Note: the PDK is modified. The flow below ran on IHP SG13G2 with a modified .lib file, in which the cells' delays, pin capacitances and power were randomly rescaled. The results are therefore not those of the original IHP SG13G2. The other PDK files (.lef, .gds, wire RC) are unchanged.

===== config.mk =====
export PLATFORM = ihp-sg13g2
export DESIGN_NAME = ber_measure_scheduler
export DESIGN_NICKNAME = d
export VERILOG_FILES = /design/src/rtl/ber_measure_scheduler.sv
export SDC_FILE = /design/constraint.sdc
export NUM_CORES = 1
export LEC_CHECK = 0
export ABC_AREA = 1
export BUFFER_PORTS_ARGS = -buffer_cell sg13g2_buf_2
export CAP_MARGIN = 20
export CORE_MARGIN = 20
export CORE_UTILIZATION = 49
export CTS_CLUSTER_SIZE = 4
export DETAILED_ROUTE_END_ITERATION = 7
export LIB_FILES = /design/modified/sg13g2_stdcell_typ_1p20V_25C.lib
export PLACE_DENSITY = 0.7
export SLEW_MARGIN = 25
export SYNTH_ARGS = -nofsm -noshare
export SYNTH_HDL_FRONTEND = slang
export SYNTH_SLANG_ARGS = --single-unit

===== constraint.sdc =====
create_clock -name clock -period 3.1 [get_ports clock]
set_clock_uncertainty 0.2 [all_clocks]
set_input_delay 0.31 -clock clock [delete_from_list [all_inputs] [get_ports clock]]
set_output_delay 0.31 -clock clock [all_outputs]
set_load 0.01 [all_outputs]

===== src/rtl/ber_measure_scheduler.sv =====
// ber_measure_scheduler
//   Runs bit-error-rate measurement windows over the audio (12-bit) and text
//   (8-bit) loopback streams, sharing one error-accumulation path. Each cycle
//   at most one stream is accepted. The accepted stream's differing bits are
//   counted and added to that channel's error total, and its word count
//   advances. The measurement ends once both channels have delivered
//   `window` words.
//
//   Build option: BER_SCHED_FIXED_PRIO_EN
//     defined   -> fixed priority, audio wins whenever both streams request
//     undefined -> round-robin between the two streams
//
// Ports
//   clock, reset            rising-edge clock, async active-high reset
//   start_i, window_i       start pulse (IDLE only) and words per channel
//   a_valid_i/a_ready_o     audio handshake; a_tx_i/a_rx_i the 12-bit word pair
//   t_valid_i/t_ready_o     text handshake;  t_tx_i/t_rx_i the 8-bit word pair
//   busy_o, done_o          busy while not IDLE; done is a 1-cycle end pulse
//   a/t_errors_o            saturating bit-error totals
//   a/t_words_o             words accepted per channel
//   a/t_sat_o               sticky saturation flags (cleared by start)
module ber_measure_scheduler #(
   parameter int CNT_W = 50,
   parameter int WIN_W = 16
) (
   input  logic             clock,
   input  logic             reset,
   input  logic             start_i,
   input  logic [WIN_W-1:0] window_i,
   input  logic             a_valid_i,
   output logic             a_ready_o,
   input  logic [11:0]      a_tx_i,
   input  logic [11:0]      a_rx_i,
   input  logic             t_valid_i,
   output logic             t_ready_o,
   input  logic [7:0]       t_tx_i,
   input  logic [7:0]       t_rx_i,
   output logic             busy_o,
   output logic             done_o,
   output logic [CNT_W-1:0] a_errors_o,
   output logic [CNT_W-1:0] t_errors_o,
   output logic [WIN_W-1:0] a_words_o,
   output logic [WIN_W-1:0] t_words_o,
   output logic             a_sat_o,
   output logic             t_sat_o
);

   localparam int SUM_W = CNT_W + 1;
   localparam logic [WIN_W-1:0] ONE_W = 1;

   typedef enum logic [1:0] {S_IDLE, S_RUN, S_DONE} state_t;

   state_t           state_q;
   logic [WIN_W-1:0] win_q;
   logic [CNT_W-1:0] a_err_q, t_err_q, a_err_d, t_err_d;
   logic [WIN_W-1:0] a_words_q, t_words_q, a_words_d, t_words_d;
   logic             a_sat_q, t_sat_q;
   logic             busy_q, done_q;
`ifndef BER_SCHED_FIXED_PRIO_EN
   logic             last_t_q;   // 1: text was the most recent grant
`endif

   function automatic logic [3:0] popcnt12(input logic [11:0] v);
      logic [3:0] c;
      c = '0;
      for (int i = 0; i < 12; i++) c = c + {3'b000, v[i]};
      return c;
   endfunction

   // ---------------- arbitration ----------------
   logic a_req, t_req, a_gnt, t_gnt, a_xfer, t_xfer;

   // A channel stops requesting once it has its full window of words.
   assign a_req = (state_q == S_RUN) && a_valid_i && (a_words_q < win_q);
   assign t_req = (state_q == S_RUN) && t_valid_i && (t_words_q < win_q);

`ifdef BER_SCHED_FIXED_PRIO_EN
   assign a_gnt = a_req;
   assign t_gnt = t_req && !a_req;
`else
   // On contention the stream not granted most recently wins.
   assign a_gnt = a_req && (!t_req ||  last_t_q);
   assign t_gnt = t_req && (!a_req || !last_t_q);
`endif

   assign a_ready_o = a_gnt;
   assign t_ready_o = t_gnt;
   assign a_xfer    = a_gnt;   // grant implies valid
   assign t_xfer    = t_gnt;

   // ---------------- accumulation ----------------
   logic [SUM_W-1:0] a_sum, t_sum;

   assign a_sum = {1'b0, a_err_q} + SUM_W'(popcnt12(a_tx_i ^ a_rx_i));
   assign t_sum = {1'b0, t_err_q} + SUM_W'(popcnt12({4'h0, t_tx_i ^ t_rx_i}));

   // Carry out of the accumulator width means overflow: clamp to all-ones.
   assign a_err_d   = a_sum[CNT_W] ? '1 : a_sum[CNT_W-1:0];
   assign t_err_d   = t_sum[CNT_W] ? '1 : t_sum[CNT_W-1:0];
   assign a_words_d = a_xfer ? a_words_q + ONE_W : a_words_q;
   assign t_words_d = t_xfer ? t_words_q + ONE_W : t_words_q;

   // ---------------- FSM ----------------
   always_ff @(posedge clock or posedge reset) begin
      if (reset) begin
         state_q   <= S_IDLE;
         win_q     <= '0;
         a_err_q   <= '0;
         t_err_q   <= '0;
         a_words_q <= '0;
         t_words_q <= '0;
         a_sat_q   <= 1'b0;
         t_sat_q   <= 1'b0;
         busy_q    <= 1'b0;
         done_q    <= 1'b0;
`ifndef BER_SCHED_FIXED_PRIO_EN
         last_t_q  <= 1'b1;
`endif
      end else begin
         case (state_q)
            S_IDLE: begin
               if (start_i) begin
                  win_q     <= window_i;
                  a_err_q   <= '0;
                  t_err_q   <= '0;
                  a_words_q <= '0;
                  t_words_q <= '0;
                  a_sat_q   <= 1'b0;
                  t_sat_q   <= 1'b0;
                  busy_q    <= 1'b1;
                  if (window_i == '0) begin
                     state_q <= S_DONE;
                     done_q  <= 1'b1;
                  end else begin
                     state_q <= S_RUN;
                  end
               end
            end
            S_RUN: begin
               if (a_xfer) begin
                  a_err_q   <= a_err_d;
                  a_sat_q   <= a_sat_q | a_sum[CNT_W];
                  a_words_q <= a_words_d;
               end
               if (t_xfer) begin
                  t_err_q   <= t_err_d;
                  t_sat_q   <= t_sat_q | t_sum[CNT_W];
                  t_words_q <= t_words_d;
               end
`ifndef BER_SCHED_FIXED_PRIO_EN
               if (a_xfer || t_xfer) last_t_q <= t_xfer;
`endif
               // Finish on the same edge as the final transfer.
               if ((a_words_d == win_q) && (t_words_d == win_q)) begin
                  state_q <= S_DONE;
                  done_q  <= 1'b1;
               end
            end
            S_DONE: begin
               state_q <= S_IDLE;
               done_q  <= 1'b0;
               busy_q  <= 1'b0;
            end
            default: begin
               state_q <= S_IDLE;
               done_q  <= 1'b0;
               busy_q  <= 1'b0;
            end
         endcase
      end
   end

   assign busy_o     = busy_q;
   assign done_o     = done_q;
   assign a_errors_o = a_err_q;
   assign t_errors_o = t_err_q;
   assign a_words_o  = a_words_q;
   assign t_words_o  = t_words_q;
   assign a_sat_o    = a_sat_q;
   assign t_sat_o    = t_sat_q;

endmodule


===== ihp-sg13g2_excerpts/config.mk =====
# Excerpt of ihp-sg13g2/config.mk
# A value set with ?= is a default, which the design's own settings replace.
export DONT_USE_CELLS += \
sg13g2_lgcp_1 \
sg13g2_sighold \
sg13g2_slgcp_1 \
sg13g2_dfrbp_2
export CORE_MARGIN ?= 17.5
export PLACE_DENSITY ?= 0.65
export MIN_ROUTING_LAYER    ?= Metal2
export MAX_ROUTING_LAYER    ?= Metal5

===== ihp-sg13g2_excerpts/tech.lef =====
# Excerpt of ihp-sg13g2/lef/sg13g2_tech.lef
LAYER Metal1
  TYPE ROUTING ;
  DIRECTION HORIZONTAL ;
  PITCH 0.42 ;
  WIDTH 0.16 ;
END Metal1
LAYER Metal2
  TYPE ROUTING ;
  DIRECTION VERTICAL ;
  PITCH 0.48 ;
  WIDTH 0.20 ;
END Metal2
LAYER Metal3
  TYPE ROUTING ;
  DIRECTION HORIZONTAL ;
  PITCH 0.42 ;
  WIDTH 0.20 ;
END Metal3
LAYER Metal4
  TYPE ROUTING ;
  DIRECTION VERTICAL ;
  PITCH 0.48 ;
  WIDTH 0.20 ;
END Metal4
LAYER Metal5
  TYPE ROUTING ;
  DIRECTION HORIZONTAL ;
  PITCH 0.42 ;
  WIDTH 0.20 ;
END Metal5
# Excerpt of ihp-sg13g2/lef/sg13g2_stdcell.lef
SITE CoreSite
  CLASS CORE ;
  SIZE 0.48 BY 3.78 ;
END CoreSite

===== ihp-sg13g2_excerpts/setRC.tcl =====
# Excerpt of ihp-sg13g2/setRC.tcl
# kohm/um and pF/um, for estimates until the routed wires are extracted.
set_layer_rc -layer Metal2 -resistance 2.53519E-03 -capacitance 1.69121E-04
set_layer_rc -layer Metal3 -resistance 1.54329E-03 -capacitance 1.82832E-04
set_layer_rc -layer Metal4 -resistance 6.31424E-04 -capacitance 1.66454E-04
set_layer_rc -layer Metal5 -resistance 6.84051E-04 -capacitance 8.57431E-05
set_wire_rc -signal -resistance 2.07259E-03 -capacitance 1.73072E-04
set_wire_rc -clock -resistance 2.48603E-03 -capacitance 1.44812E-04

===== ihp-sg13g2_excerpts/modified/cells.lib =====
/* modified .lib: these are not the original PDK's values */
/* An excerpt, not the whole library; the values are the modified ones that the flow read. Cells:
   for some kinds of gate, the type with the most total area after synthesis of the first run. Some
   cells of the worst setup path after synthesis of the first run are included. Some of that path's
   arcs have their delay table, with only the index points near the path's slews and loads. Where
   several tables fit an arc's edges, the slowest sets its delay; tables that set no delay on this
   path are left out. Further tables are examples, with their first few index points only. Other
   cells, attributes and tables are omitted. */
/* /design/modified/sg13g2_stdcell_typ_1p20V_25C.lib (modified) */
library (sg13g2_stdcell_typ_1p20V_25C) {
  delay_model : table_lookup;
  capacitive_load_unit (1,pf);
  leakage_power_unit : "1pW";
  time_unit : "1ns";
  voltage_unit : "1V";
  nom_voltage : 1.2;
  power_lut_template (POWER_7x7ds1) {
    variable_1 : input_transition_time;
    variable_2 : total_output_net_capacitance;
  }
  lu_table_template (TIMING_DELAY_7x7ds1) {
    variable_1 : input_net_transition;
    variable_2 : total_output_net_capacitance;
  }
  power_lut_template (passive_POWER_7x1ds1) {
    variable_1 : input_transition_time;
  }
  cell (sg13g2_a21oi_2) {
    area : 14.5152;
    pin (Y) {
      direction : "output";
      function : "!((A1*A2)+B1)";
      timing () {
        related_pin : "B1";
        timing_sense : negative_unate;
        timing_type : combinational;
        when : "(A1 * !A2)";
        cell_fall (TIMING_DELAY_7x7ds1) {
          index_1 ("0.0186, 0.0966, 0.174");
          index_2 ("0.001, 0.0468, 0.078");
          values ( \
            "0.0198402, 0.0731707, 0.107434", \
            "0.0390678, 0.118788, 0.156042", \
            "0.049296, 0.152838, 0.196641" \
          );
        }
      }
    }
    pin (A1) {
      direction : "input";
      capacitance : 0.00511548;
      rise_capacitance : 0.00506714;
      fall_capacitance : 0.0051638;
    }
    pin (A2) {
      direction : "input";
      capacitance : 0.00535065;
      rise_capacitance : 0.0054308;
      fall_capacitance : 0.0052705;
    }
    pin (B1) {
      direction : "input";
      capacitance : 0.0049633;
      rise_capacitance : 0.00508785;
      fall_capacitance : 0.00483873;
    }
  }
  cell (sg13g2_a22oi_1) {
    area : 10.8486;
    cell_leakage_power : 101.371;
    pin (Y) {
      direction : "output";
      function : "!((A1*A2)+(B1*B2))";
    }
    pin (A1) {
      direction : "input";
      capacitance : 0.00273118;
      rise_capacitance : 0.0027109;
      fall_capacitance : 0.00275145;
    }
    pin (A2) {
      direction : "input";
      capacitance : 0.00272421;
      rise_capacitance : 0.00276941;
      fall_capacitance : 0.00267901;
    }
    pin (B1) {
      direction : "input";
      capacitance : 0.00267333;
      rise_capacitance : 0.00279404;
      fall_capacitance : 0.00255262;
    }
    pin (B2) {
      direction : "input";
      capacitance : 0.00265354;
      rise_capacitance : 0.00270934;
      fall_capacitance : 0.00259776;
    }
  }
  cell (sg13g2_and2_1) {
    area : 9.072;
    cell_leakage_power : 74.3094;
    pin (X) {
      direction : "output";
      function : "(A*B)";
      timing () {
        related_pin : "A";
        timing_sense : positive_unate;
        timing_type : combinational;
        cell_rise (TIMING_DELAY_7x7ds1) {
          index_1 ("0.0186, 0.0966");
          index_2 ("0.001, 0.0234, 0.039");
          values ( \
            "0.0716013, 0.145889, 0.193088", \
            "0.106366, 0.181705, 0.228822" \
          );
        }
      }
    }
    pin (A) {
      direction : "input";
      capacitance : 0.00236458;
      rise_capacitance : 0.00236626;
      fall_capacitance : 0.00236289;
    }
    pin (B) {
      direction : "input";
      capacitance : 0.00235859;
      rise_capacitance : 0.00240823;
      fall_capacitance : 0.00230895;
    }
  }
  cell (sg13g2_buf_16) {
    area : 45.36;
    cell_leakage_power : 609.572;
    pin (X) {
      direction : "output";
      function : "A";
      timing () {
        related_pin : "A";
        timing_sense : positive_unate;
        timing_type : combinational;
        cell_rise (TIMING_DELAY_7x7ds1) {
          index_1 ("0.0186, 0.0966");
          index_2 ("0.001, 0.3744");
          values ( \
            "0.0587681, 0.136439", \
            "0.0982905, 0.177215" \
          );
        }
      }
    }
    pin (A) {
      direction : "input";
      capacitance : 0.0138104;
      rise_capacitance : 0.014042;
      fall_capacitance : 0.0135788;
    }
  }
  cell (sg13g2_dfrbpq_1) {
    area : 48.9888;
    cell_leakage_power : 255.258;
    pin (Q) {
      direction : "output";
      function : "IQ";
      timing () {
        related_pin : "CLK";
        timing_sense : non_unate;
        timing_type : rising_edge;
        cell_rise (TIMING_DELAY_7x7ds1) {
          index_1 ("0.0186, 0.0966");
          index_2 ("0.001, 0.0234");
          values ( \
            "0.110982, 0.157305", \
            "0.137657, 0.184388" \
          );
        }
      }
    }
    pin (CLK) {
      direction : "input";
      capacitance : 0.00207726;
      rise_capacitance : 0.00222701;
      fall_capacitance : 0.00190255;
      internal_power () {
        rise_power (passive_POWER_7x1ds1) {
          index_1 ("0.0186, 0.0966");
          values ( \
            "0.0182272, 0.0175898" \
          );
        }
      }
    }
    pin (D) {
      direction : "input";
      capacitance : 0.00106471;
      rise_capacitance : 0.00105715;
      fall_capacitance : 0.00107229;
    }
    pin (RESET_B) {
      direction : "input";
      capacitance : 0.00381499;
      rise_capacitance : 0.00382244;
      fall_capacitance : 0.00380879;
    }
    ff (IQ,IQN) {
      clear : "RESET_B'";
      clocked_on : "CLK";
      next_state : "D";
    }
  }
  cell (sg13g2_inv_1) {
    area : 5.4432;
    cell_leakage_power : 26.4613;
    pin (Y) {
      direction : "output";
      function : "!(A)";
      timing () {
        related_pin : "A";
        timing_sense : negative_unate;
        timing_type : combinational;
        cell_fall (TIMING_DELAY_7x7ds1) {
          index_1 ("0.0186, 0.0966");
          index_2 ("0.001, 0.0234");
          values ( \
            "0.020878, 0.0757556", \
            "0.0416684, 0.123743" \
          );
        }
      }
      internal_power () {
        related_pin : "A";
        rise_power (POWER_7x7ds1) {
          index_1 ("0.0186, 0.0966, 0.174");
          index_2 ("0.001, 0.0234, 0.039");
          values ( \
            "0.00163984, 0.00210873, 0.00210228", \
            "0.00163935, 0.00184772, 0.00193051", \
            "0.00183751, 0.00178756, 0.00183758" \
          );
        }
      }
    }
    pin (A) {
      direction : "input";
      capacitance : 0.00200722;
      rise_capacitance : 0.00204344;
      fall_capacitance : 0.001971;
    }
  }
  cell (sg13g2_nand2_1) {
    area : 7.2576;
    cell_leakage_power : 63.3716;
    pin (Y) {
      direction : "output";
      function : "!(A*B)";
    }
    pin (A) {
      direction : "input";
      capacitance : 0.00239532;
      rise_capacitance : 0.00242994;
      fall_capacitance : 0.0023607;
    }
    pin (B) {
      direction : "input";
      capacitance : 0.00247184;
      rise_capacitance : 0.0025697;
      fall_capacitance : 0.00237397;
    }
  }
  cell (sg13g2_nand2_2) {
    area : 10.8864;
    pin (Y) {
      direction : "output";
      function : "!(A*B)";
      timing () {
        related_pin : "A";
        timing_sense : negative_unate;
        timing_type : combinational;
        cell_fall (TIMING_DELAY_7x7ds1) {
          index_1 ("0.0186, 0.0966, 0.174, 0.3294");
          index_2 ("0.001, 0.0468, 0.078");
          values ( \
            "0.0305349, 0.141336, 0.214484", \
            "0.0535306, 0.186874, 0.26091", \
            "0.0665053, 0.226427, 0.305006", \
            "0.0839691, 0.288659, 0.380518" \
          );
        }
      }
    }
    pin (A) {
      direction : "input";
      capacitance : 0.00464104;
      rise_capacitance : 0.0047179;
      fall_capacitance : 0.00456419;
    }
    pin (B) {
      direction : "input";
      capacitance : 0.0047419;
      rise_capacitance : 0.00494042;
      fall_capacitance : 0.00454338;
    }
  }
  cell (sg13g2_nor2_1) {
    area : 7.2576;
    cell_leakage_power : 38.1448;
    pin (Y) {
      direction : "output";
      function : "!(A+B)";
      internal_power () {
        related_pin : "B";
        rise_power (POWER_7x7ds1) {
          index_1 ("0.0186, 0.0966, 0.174");
          index_2 ("0.001, 0.0234");
          values ( \
            "0.00349966, 0.00415423", \
            "0.00336897, 0.00375739", \
            "0.00361038, 0.00372274" \
          );
        }
      }
    }
    pin (A) {
      direction : "input";
      capacitance : 0.00304068;
      rise_capacitance : 0.00301218;
      fall_capacitance : 0.00306918;
    }
    pin (B) {
      direction : "input";
      capacitance : 0.00291906;
      rise_capacitance : 0.00299277;
      fall_capacitance : 0.00284534;
    }
  }
  cell (sg13g2_nor3_2) {
    area : 16.3296;
    pin (Y) {
      direction : "output";
      function : "!(A+B+C)";
      timing () {
        related_pin : "C";
        timing_sense : negative_unate;
        timing_type : combinational;
        cell_rise (TIMING_DELAY_7x7ds1) {
          index_1 ("0.0186, 0.0966");
          index_2 ("0.001, 0.0468");
          values ( \
            "0.0342604, 0.187609", \
            "0.0514503, 0.209301" \
          );
        }
      }
    }
    pin (A) {
      direction : "input";
      capacitance : 0.00575969;
      rise_capacitance : 0.00569391;
      fall_capacitance : 0.00582547;
    }
    pin (B) {
      direction : "input";
      capacitance : 0.0057518;
      rise_capacitance : 0.00575015;
      fall_capacitance : 0.00575344;
    }
    pin (C) {
      direction : "input";
      capacitance : 0.00557185;
      rise_capacitance : 0.00574315;
      fall_capacitance : 0.00540054;
    }
  }
  cell (sg13g2_o21ai_1) {
    area : 9.072;
    cell_leakage_power : 49.3896;
    pin (Y) {
      direction : "output";
      function : "!((A1+A2)*B1)";
      timing () {
        related_pin : "A1";
        timing_sense : negative_unate;
        timing_type : combinational;
        cell_rise (TIMING_DELAY_7x7ds1) {
          index_1 ("0.0186, 0.0966");
          index_2 ("0.001, 0.0234");
          values ( \
            "0.0601573, 0.201264", \
            "0.0858135, 0.230429" \
          );
        }
      }
    }
    pin (A1) {
      direction : "input";
      capacitance : 0.00273096;
      rise_capacitance : 0.00280599;
      fall_capacitance : 0.00265593;
    }
    pin (A2) {
      direction : "input";
      capacitance : 0.00270589;
      rise_capacitance : 0.00285731;
      fall_capacitance : 0.00255446;
    }
    pin (B1) {
      direction : "input";
      capacitance : 0.0025998;
      rise_capacitance : 0.00267269;
      fall_capacitance : 0.00252691;
    }
  }
  cell (sg13g2_xnor2_1) {
    area : 14.5152;
    cell_leakage_power : 103.227;
    pin (Y) {
      direction : "output";
      function : "!(A^B)";
      timing () {
        related_pin : "B";
        timing_sense : positive_unate;
        timing_type : combinational;
        when : "A";
        cell_fall (TIMING_DELAY_7x7ds1) {
          index_1 ("0.0186, 0.0966, 0.174");
          index_2 ("0.001, 0.0234");
          values ( \
            "0.0776951, 0.176245", \
            "0.112275, 0.213431", \
            "0.134728, 0.237133" \
          );
        }
      }
    }
    pin (A) {
      direction : "input";
      capacitance : 0.0053407;
      rise_capacitance : 0.00537223;
      fall_capacitance : 0.00530917;
    }
    pin (B) {
      direction : "input";
      capacitance : 0.00483389;
      rise_capacitance : 0.00485413;
      fall_capacitance : 0.00481366;
    }
  }
}

# results with the modified .lib
# --- Cells and area after synthesis of the first run, for the excerpt's cell types ---
synth_cell_usage:
  columns: ["cell", "n", "area_um2"]
  rows:
  - ["dfrbpq_1", 155, 7593.3]
  - ["nor2_1", 370, 2685.3]
  - ["inv_1", 290, 1578.5]
  - ["nand2_1", 107, 776.6]
  - ["a22oi_1", 70, 759.4]
  - ["xnor2_1", 46, 667.7]
  - ["buf_16", 8, 362.9]
  - ["a21oi_2", 21, 304.8]
  - ["nor3_2", 16, 261.3]
  - ["o21ai_1", 24, 217.7]
  - ["nand2_2", 11, 119.8]
  - ["and2_1", 3, 27.2]
  - ["other types (21)", 531, 5370.6]
  - ["all cells", 1652, 20725.1]

# --- Worst setup path after synthesis of the first run, arc by arc ---
# OpenSTA, ideal clock, no wires.
synth_launch:
  path_type: "in2reg"
  input_arrival_ns: 0.3100
synth_path_arcs:
  columns: ["cell", "arc", "edge_in_out", "input_slew_ns", "fanout", "output_load_pF", "cell_delay_ns"]
  rows:
  - ["xor2_1", "B to X", "rise to rise", 0.0000, 2, 0.0050, 0.0976]
  - ["inv_1", "A to Y", "rise to fall", 0.0750, 1, 0.0058, 0.0520]
  - ["nor3_2", "A to Y", "fall to rise", 0.0366, 3, 0.0118, 0.0916]
  - ["nor3_2", "B to Y", "rise to fall", 0.0814, 3, 0.0119, 0.0475]
  - ["nor3_2", "B to Y", "fall to rise", 0.0323, 3, 0.0118, 0.0868]
  - ["nor2_1", "B to Y", "rise to fall", 0.0814, 2, 0.0077, 0.0447]
  - ["xnor2_1", "B to Y", "fall to fall", 0.0341, 2, 0.0076, 0.1138]
  - ["nand2_2", "B to Y", "fall to rise", 0.0766, 1, 0.0080, 0.0602]
  - ["inv_4", "A to Y", "rise to fall", 0.0445, 2, 0.0113, 0.0302]
  - ["nor2_2", "B to Y", "fall to rise", 0.0203, 2, 0.0081, 0.0394]
  - ["nor2b_2", "B_N to Y", "rise to rise", 0.0387, 1, 0.0058, 0.0758]
  - ["nor2_2", "B to Y", "rise to fall", 0.0365, 2, 0.0103, 0.0279]
  - ["[9 not listed]", null, null, null, null, null, null]
  - ["nand3_1", "A to Y", "rise to fall", 0.1381, 1, 0.0029, 0.1004]
  - ["buf_4", "A to X", "fall to fall", 0.0761, 4, 0.0139, 0.1040]
  - ["nor4_2", "D to Y", "fall to rise", 0.0290, 3, 0.0127, 0.1009]
  - ["nand2_2", "A to Y", "rise to fall", 0.1256, 6, 0.0194, 0.1160]
  - ["nor3_2", "C to Y", "fall to rise", 0.0931, 3, 0.0084, 0.0760]
  - ["nor2b_2", "B_N to Y", "rise to rise", 0.0752, 1, 0.0140, 0.1071]
  - ["buf_16", "A to X", "rise to rise", 0.0697, 9, 0.0711, 0.0994]
  - ["buf_16", "A to X", "rise to rise", 0.0353, 10, 0.0575, 0.0790]
  - ["nor2_2", "B to Y", "rise to fall", 0.0303, 1, 0.0055, 0.0213]
  - ["nor2_2", "B to Y", "fall to rise", 0.0260, 1, 0.0051, 0.0338]
  - ["a21oi_2", "B1 to Y", "rise to fall", 0.0434, 1, 0.0039, 0.0299]
  - ["inv_2", "A to Y", "fall to rise", 0.0431, 1, 0.0011, 0.0241]
synth_path_end:
  arrival_time_ns: 2.6098
  t_required_ns: 2.8189
  setup_slack_ns: 0.2091

# results with the modified .lib
==> impl_metrics.tcl, run 1 <==
set metrics [dict create \
    crit_type "register to register" \
    drive_gt1_frac 0.245 \
    yosys_warnings 1 \
    cts.sink_count 155 \
    switching_share 0.174 \
    end_kind "register" \
    taps 0 \
    cap_violations 0 \
    ir_worst_vdd_uv 8850 \
    grt_pass1_wl_um 68900 \
    clock_path_buffers 3 \
    antenna_found_initial 0 \
    clkPwrFrac 0.320 \
    worstPathArrival_ns 2.97 \
    grt_overflow_total 0 \
    cp_slowest_cell "dfrbpq_1" \
    drt-total-wl_um 43900 \
    insertedDiodeCount 0 \
    core_um2 41200 \
    synth.ff_latch_count 155 \
    cts_tree "done" \
    die-area_um2 60400 \
    synthesis.area_um2 20700 \
    cts_buffers 49 \
    syn_to_final_growth_pct 18.4 \
    setup_viol 0 \
    post_dp_cell_area_um2 22400 \
    slew-limit-headroom 0.874 \
    start_util 0.504 \
    rr_worst_depth 33 \
    min_period_ns 2.89 \
    clk_pin_slew_worst_paths_ns 0.03 \
    cts_max_level 5 \
    drv_slew 0 \
    r2r_end "a_errors_o[40]" \
    layoutNonFillerInstCount 1990 \
    layout.nets 2048 \
    clk_latency_ns 0.37 \
    max_freq_mhz 346 \
    yosysSeqAreaShare 0.366 \
    required_ns 3.18 \
    leakage_nw 590 \
    syn-num-nets 1713 \
    hold_viol_final 0 \
    grt_pass1_vias 10866 \
    seqPwrFrac 0.460 \
    dp_cells 1903 \
    drc 0 \
    drt_iter0_drc 505 \
    p_switching_mw 1.93 \
    nFillCells 2389 \
    ant_nets 0 \
    slowest_delay_ns 0.14 \
    grt_max_degree 17 \
    io_buffers 198 \
    reg2reg_slack_ns 0.21 \
    first_pass_iters 5 \
    crit_end "a_errors_o[40]" \
    status "finished, violations left" \
    fin_total_pwr_mw 11.1 \
    pin_count 199 \
    combPwrFrac 0.220 \
    period_share 0.933 \
    startpoint "a_errors_o[0]" \
    vias_per_cell 5.46 \
    p_per_area_nw_per_um2 450 \
    worst_slew_pin_slew_ns 0.315 \
    postSynthCellCount 1652 \
    rsz0062_at_grt "yes" \
    die-height_um 246 \
    hold_path.class "register to register" \
    netlist-cell-type-count 33 \
    avgSynthCellArea_um2 12.5 \
    hpwl_um 34900 \
    cts_root_buffer "buf_8" \
    violations "fanout limit" \
    gr-usage-all-layers 0.0945 \
    post_drt_wl_per_cell_um 22.0 \
    vias 10869 \
    rr_startpoint "a_errors_o[0]" \
    design_area_um2 24500 \
    critPathLaunchType "register" \
    rows 53 \
    drv_fanout 1 \
    gp_congestion 0.590 \
    critPathMaxFanout 4 \
    intPower_mw 9.12 \
    die_x_um 246 \
]
per-stage QoR:
stage / setup TNS [ns] / utilization / hold WS [ns] / worst slack (ns)
after floorplan: 0 / - / 0.00998 / 0.209
after global placement: 0 / 0.545 / 0.00402 / 0.0245
after detailed placement: -3.42 / 0.545 / 0.00867 / -0.0779
after CTS: 0 / 0.589 / 0.0145 / 0.118
after global routing: -0.0642 / 0.596 / 0.0347 / -0.0395
final: 0 / 0.596 / 0.0146 / 0.209
flip-flops by register name, indices dropped and copies added, names as in the netlist:
name	count
a_errors_o	50
a_sat_o	1
a_words_o	16
busy_o	1
done_o	1
last_t_q	1
state_q	2
t_errors_o	50
t_sat_o	1
t_words_o	16
win_q	16
worst max-delay path: cells and delay by family (launching register included):
family	cells	cell delay, ns
xor+xnor	2	0.23
compound gates	1	0.07
buf+inv	4	0.30
flops	1	0.14
simple gates	26	1.87
Yosys cell counts:
cell type / number / area [um2]
a21o_1: 1 / 12.7
a21oi_1: 66 / 599
a21oi_2: 21 / 305
a221oi_1: 4 / 58.1
a22oi_1: 70 / 759
and2_1: 3 / 27.2
and3_1: 1 / 12.7
and4_1: 1 / 14.5
buf_1: 30 / 218
buf_16: 8 / 363
buf_2: 11 / 99.8
buf_4: 6 / 87.1
buf_8: 8 / 189
dfrbpq_1: 155 / 7590
inv_1: 290 / 1580
inv_2: 41 / 298
inv_4: 1 / 10.9
nand2_1: 107 / 777
nand2_2: 11 / 120
nand2b_1: 6 / 54.4
nand3_1: 19 / 172
nand4_1: 6 / 65.3
nor2_1: 370 / 2690
nor2_2: 87 / 947
nor2b_1: 82 / 744
nor2b_2: 10 / 127
nor3_1: 94 / 853
nor3_2: 16 / 261
nor4_1: 25 / 272
nor4_2: 10 / 218
o21ai_1: 24 / 218
xnor2_1: 46 / 668
xor2_1: 22 / 319
power by group through the flow:
stage / sequential (mW) / clock (mW) / combinational, mW
floorplan: 5.10 / 0 / 2.00
detailed placement: 5.12 / 0 / 2.40
global placement: 5.12 / 0 / 2.36
CTS: 5.08 / 3.57 / 2.44
global route: 5.10 / 3.67 / 2.66
finish: 5.08 / 3.54 / 2.43
cell type report:
| cell class | instances | area [um2] | share of cell area |
|---|---|---|---|
| clock buffer | 54 | 1550 | 0.0631 |
| inverter | 332 | 1890 | 0.0769 |
| multi-input combinational | 1102 | 10400 | 0.424 |
| sequential | 155 | 7590 | 0.309 |
| timing repair buffer | 347 | 3110 | 0.127 |
worst min path at each step:
stage / startpoint / to / slack [ns] / depth (start not counted)
6_report: t_sat_o / t_sat_o / 0.01 / 2
5_1_grt: t_sat_o / t_sat_o / 0.03 / 2
4_1_cts: t_sat_o / t_sat_o / 0.01 / 2
3_5_place_dp: t_sat_o / t_sat_o / 0.009 / 2
3_3_place_gp: t_sat_o / t_sat_o / 0.004 / 2
2_1_floorplan: a_sat_o / a_sat_o / 0.01 / 2
routing by layer:
metal / global-route usage / up-vias / wire length [um]
Metal1: - / 5917 / -
Metal2: 0.226 / 4785 / 22600
Metal3: 0.158 / 165 / 20300
Metal4: 0.00122 / 2 / 903
Metal5: 0 / - / 14
placed cells by master (no fill, tap or decap), types with 22 or more instances in the layout:
master / count
nor3_2: 22
a22oi_1: 70
nor2_1: 370
nor2b_1: 80
xnor2_1: 46
a21oi_1: 66
inv_2: 41
buf_1: 109
nor3_1: 88
dfrbpq_1: 155
buf_2: 221
inv_1: 290
buf_8: 34
xor2_1: 22
o21ai_1: 24
nand2_1: 103
nor2_2: 87
cell families (layout without fill, tap and decap cells):
group,count (synthesis),count (layout),synth area share
AOI/OAI and AO/OA,186,186,0.0942
buffers and inverters,395,733,0.137
and+or+nand+nor,848,848,0.355
xor gates and xnor gates,68,68,0.0476
DFF,155,155,0.366
what timing repair did:
item,in CTS,in global routing
hold endpoints to repair,17,0
resized for setup,0,33
hold buffers,17,0
setup buffers,0,16
setup endpoints to repair,0,75
(Power assumes the default switching activity.)
==> inputs of run 2 (changes only) <==
RECOVER_POWER = 25   (was unset)
SLEW_MARGIN = unset   (was 25)
# results with the modified .lib
==> run 2 against run 1 <==
  * Sequential cell count did not move
  * Highest routed layer unchanged
  * Largest power group unchanged
  * The flow still finishes with violations (fanout limit)
  * Critical endpoint unchanged
  * Core utilization barely moved
  * Worst hold slack got worse by 0.0011 ns
  * Global-route usage did not move
==> impl_metrics.tcl, run 2 (same netlist as run 1, synthesis figures left out) <==
set metrics [dict create \
    status "finished, violations left" \
    violations "fanout limit" \
    hpwl_um 34900 \
    ant_nets 0 \
    rr_worst_depth 33 \
    gr-usage-all-layers 0.0945 \
    drt-total-wl_um 43900 \
    crit_type "register to register" \
    end_kind "register" \
    leakage_nw 590 \
    post_dp_cell_area_um2 22400 \
    syn_to_final_growth_pct 18.4 \
    slowest_delay_ns 0.14 \
    cts_max_level 5 \
    slew-limit-headroom 0.874 \
    clk_pin_slew_worst_paths_ns 0.03 \
    critPathLaunchType "register" \
    fin_total_pwr_mw 11.0 \
    pin_count 199 \
    worstPathArrival_ns 2.97 \
    critPathMaxFanout 4 \
    taps 0 \
    hold_path.class "register to register" \
    cap_violations 0 \
    clk_latency_ns 0.37 \
    grt_max_degree 17 \
    final_common_cell "nor2_1" \
    insertedDiodeCount 0 \
    drive_gt1_frac 0.244 \
    tns_ns 0 \
    crit_end "a_errors_o[40]" \
    antenna_found_initial 0 \
    drv_fanout 1 \
    core_um2 41200 \
    vias_per_cell 5.45 \
    setup_slack_ns 0.217 \
    grt_overflow_total 0 \
    preCtsSetupSlack_ns -0.0779 \
    post_drt_wl_per_cell_um 22.0 \
    cts_buffers 49 \
    period_share 0.930 \
    max_freq_mhz 347 \
    cts_root_buffer "buf_8" \
    vias 10855 \
    drc 0 \
    worst_slew_pin_slew_ns 0.316 \
    final_cell_mix "370 x nor2_1, 290 x inv_1, 218 x buf_2" \
    design_area_um2 24500 \
    grt_pass1_vias 10866 \
    cts.sink_count 155 \
    rows 53 \
    min_period_ns 2.88 \
    reg2reg_slack_ns 0.22 \
    die_x_um 246 \
    io_buffers 198 \
    utilization 0.596 \
    drt_iter0_drc 511 \
    required_ns 3.18 \
    grt_pass1_wl_um 68900 \
    hold_viol_final 0 \
    timing.hold.ws_ns 0.0135 \
    die-height_um 246 \
    rr_startpoint "a_errors_o[0]" \
    ir_worst_vdd_uv 8850 \
    drv_slew 0 \
    cp_slowest_cell "dfrbpq_1" \
    dp_cells 1903 \
    start_util 0.504 \
    gp_congestion 0.590 \
    layoutNonFillerInstCount 1990 \
    setup_viol 0 \
    layout.nets 2048 \
    cts_tree "done" \
    first_pass_iters 5 \
    startpoint "a_errors_o[0]" \
    p_per_area_nw_per_um2 450 \
    clock_path_buffers 3 \
    r2r_end "a_errors_o[40]" \
    rsz0062_at_grt "yes" \
    die-area_um2 60400 \
]
[run 2: cell types whose count changed in the layout (fill, tap and decap cells not counted)]
cell   delta
buf_2     -3
buf_1     +3
[run 2: what timing repair did]
item                       4_1_cts  5_1_grt
setup buffers                    0       16
hold buffers                    17        0
resized for setup                0       33
setup endpoints to repair        0       75
hold endpoints to repair        17        0
[run 2: worst min-delay path by stage]
| stage | startpoint | end | slack (ns) | depth (start not counted) |
|---|---|---|---|---|
| 6_report | t_sat_o | t_sat_o | 0.01 | 2 |
| 5_1_grt | t_sat_o | t_sat_o | 0.03 | 2 |
| 4_1_cts | t_sat_o | t_sat_o | 0.01 | 2 |
| 3_5_place_dp | t_sat_o | t_sat_o | 0.009 | 2 |
| 3_3_place_gp | t_sat_o | t_sat_o | 0.004 | 2 |
| 2_1_floorplan | a_sat_o | a_sat_o | 0.01 | 2 |
[run 2: worst max-delay path: cells and delay by family, from the launching register on]
kind	cells	cell delay [ns]
AOI/OAI and AO/OA	1	0.07
xor gates and xnor gates	2	0.23
buffers and inverters	4	0.30
DFF	1	0.14
and+or+nand+nor	26	1.85
[run 2: power breakdown]
part	total, mW	internal [mW]	switching, mW
Combinational	2.43	1.22	1.21
Clock	3.54	2.94	0.598
Sequential	5.08	4.96	0.119
[run 2: layout make-up]
type                            instances  area (um2)
Timing Repair Buffer                  347        3100
Multi-Input combinational cell       1102       10400
Sequential cell                       155        7590
Inverter                              332        1890
Clock buffer                           54        1550
Fill cell                            2388       16600
[run 2: routing by layer]
metal | part of all wire | routed length (um) | global-route usage | vias up
Metal5 | 0.00052 | 23 | 0 | -
Metal3 | 0.46 | 20300 | 0.158 | 167
Metal1 | - | - | - | 5916
Metal4 | 0.021 | 918 | 0.00122 | 4
Metal2 | 0.52 | 22600 | 0.226 | 4768
==> inputs of run 3 (changes only) <==
BUFFER_PORTS_ARGS = unset   (was -buffer_cell sg13g2_buf_2)
DONT_BUFFER_PORTS = 1   (was unset)
GPL_TIMING_DRIVEN = 0   (was unset)
PLACE_DENSITY = 0.64   (was 0.7)
# results with the modified .lib
==> run 3 against run 2 <==
  * The run still ends with fanout limit unresolved
  * Die area stayed put
  * Combinational power is 19% higher
  * Via count hardly changed
  * Final cell count is 5.0% lower
  * Count of clock-buffer cells in the layout stayed put
  * Sequential power hardly changed
  * Critical path type unchanged
==> impl_metrics.tcl, run 3 (same netlist as run 1, synthesis figures left out) <==
set metrics [dict create \
    critPathLaunchType "register" \
    timing.hold.ws_ns 0.000988 \
    gp_congestion 0.589 \
    setup_viol 0 \
    core_um2 41200 \
    slowest_delay_ns 0.13 \
    rows 53 \
    worst_slew_pin_slew_ns 0.279 \
    start_util 0.504 \
    drive_gt1_frac 0.235 \
    die-height_um 246 \
    final_common_cell "nor2_1" \
    required_ns 3.17 \
    layout.nets 1949 \
    status "finished, violations left" \
    vias_per_cell 5.75 \
    grt_pass1_wl_um 72400 \
    ant_nets 0 \
    first_pass_iters 5 \
    cts_tree "done" \
    drv_fanout 1 \
    end_kind "register" \
    worstPathArrival_ns 3.07 \
    drt_iter0_drc 578 \
    cts.sink_count 155 \
    antenna_found_initial 0 \
    cts_buffers 49 \
    grt_max_degree 17 \
    gr-usage-all-layers 0.103 \
    drt-total-wl_um 48300 \
    period_share 0.967 \
    slew-limit-headroom 0.889 \
    critPathMaxFanout 6 \
    cap_violations 0 \
    drv_slew 0 \
    pin_count 199 \
    drc 0 \
    insertedDiodeCount 0 \
    hold_path.class "input port to register" \
    vias 10865 \
    hpwl_um 36700 \
    final_cell_mix "330 x nor2_1, 251 x inv_1, 172 x buf_1" \
    violations "fanout limit" \
    layoutNonFillerInstCount 1891 \
    cp_slowest_cell "a221oi_1" \
    min_period_ns 3.00 \
    grt_pass1_vias 10539 \
    dp_cells 1718 \
    grt_overflow_total 0 \
    clk_latency_ns 0.36 \
    io_buffers 0 \
    utilization 0.603 \
    cpMostUsedCell "buf_1" \
    crit_type "register to register" \
    fin_total_pwr_mw 11.6 \
    cts_root_buffer "buf_8" \
    tns_ns 0 \
    ir_worst_vdd_uv 20200 \
    taps 0 \
    die-area_um2 60400 \
    hold_viol_final 0 \
    cts_max_level 5 \
    syn_to_final_growth_pct 19.7 \
    leakage_nw 600 \
    p_per_area_nw_per_um2 466 \
    clock_path_buffers 3 \
    rsz0062_at_grt "yes" \
    max_freq_mhz 334 \
    clk_pin_slew_worst_paths_ns 0.03 \
    post_drt_wl_per_cell_um 25.6 \
    die_x_um 246 \
]
## run 3: cell count changes in the layout (fill, tap and decap cells not counted), moves of 9 or more
cell     change
buf_16      +21
a21oi_1     -15
nor2_1      -40
a21oi_2     +15
buf_1       +60
buf_2      -189
nand2_2      +9
inv_1       -39
nand2_1      -9
nor2_2      +40
inv_2       +36
## run 3: per-layer routing
| metal | global-route usage | vias up | routed length, um |
|---|---|---|---|
| Metal1 | - | 5746 | - |
| Metal2 | 0.245 | 4858 | 24800 |
| Metal3 | 0.171 | 257 | 22000 |
| Metal4 | 0.00259 | 4 | 1590 |
| Metal5 | 0 | - | 23 |
## run 3: stage by stage
step                instance area, um2  setup slack, ns
floorplan                        20700            0.209
global placement                 20700           -0.722
detailed placement               21200           -0.928
CTS                              23500           0.0125
global route                     24800           -0.138
finish                           24800            0.103
## run 3: where the power goes
group,switching [mW],total (mW),internal [mW]
Clock,0.622,3.56,2.94
Sequential,0.145,5.11,4.97
Combinational,1.36,2.89,1.53
## run 3: final timing paths
check | startpoint | endpoint | slack, ns | depth (start not counted)
worst max-delay path | win_q[1] | t_words_o[8] | 0.10 | 37
worst min-delay path | window_i[3] | state_q[1] | 0.001 | 4
worst max register to register | win_q[1] | t_words_o[8] | 0.10 | 37
worst min register to register | t_words_o[15] | t_words_o[15] | 0.04 | 2
max in group asynchronous | reset | a_errors_o[10] | 2.03 | 4
min in group asynchronous | reset | t_words_o[14] | 0.11 | 2
## run 3: area by class of cell
| class | count | area (um2) |
|---|---|---|
| Inverter | 332 | 1970 |
| Fill cell | 2271 | 16300 |
| Buffer | 62 | 980 |
| Clock buffer | 54 | 1550 |
| Multi-Input combinational cell | 1102 | 10700 |
| Timing Repair Buffer | 186 | 1990 |
| Sequential cell | 155 | 7600 |
## run 3: critical path, delay by kind of cell, from the launching register on
family | cells | cell delay [ns]
compound gates | 2 | 0.19
buf+inv | 15 | 1.10
simple gates | 20 | 1.31
flops | 1 | 0.12
## run 3: repair_timing
action / in CTS / in global routing
hold buffers: 17 / 0
endpoints found under the setup margin: 85 / 104
pin swaps: 12 / 61
gates resized for setup: 30 / 170
gates cloned: 0 / 0
setup buffers: 46 / 69
endpoints found under the hold margin: 18 / 0
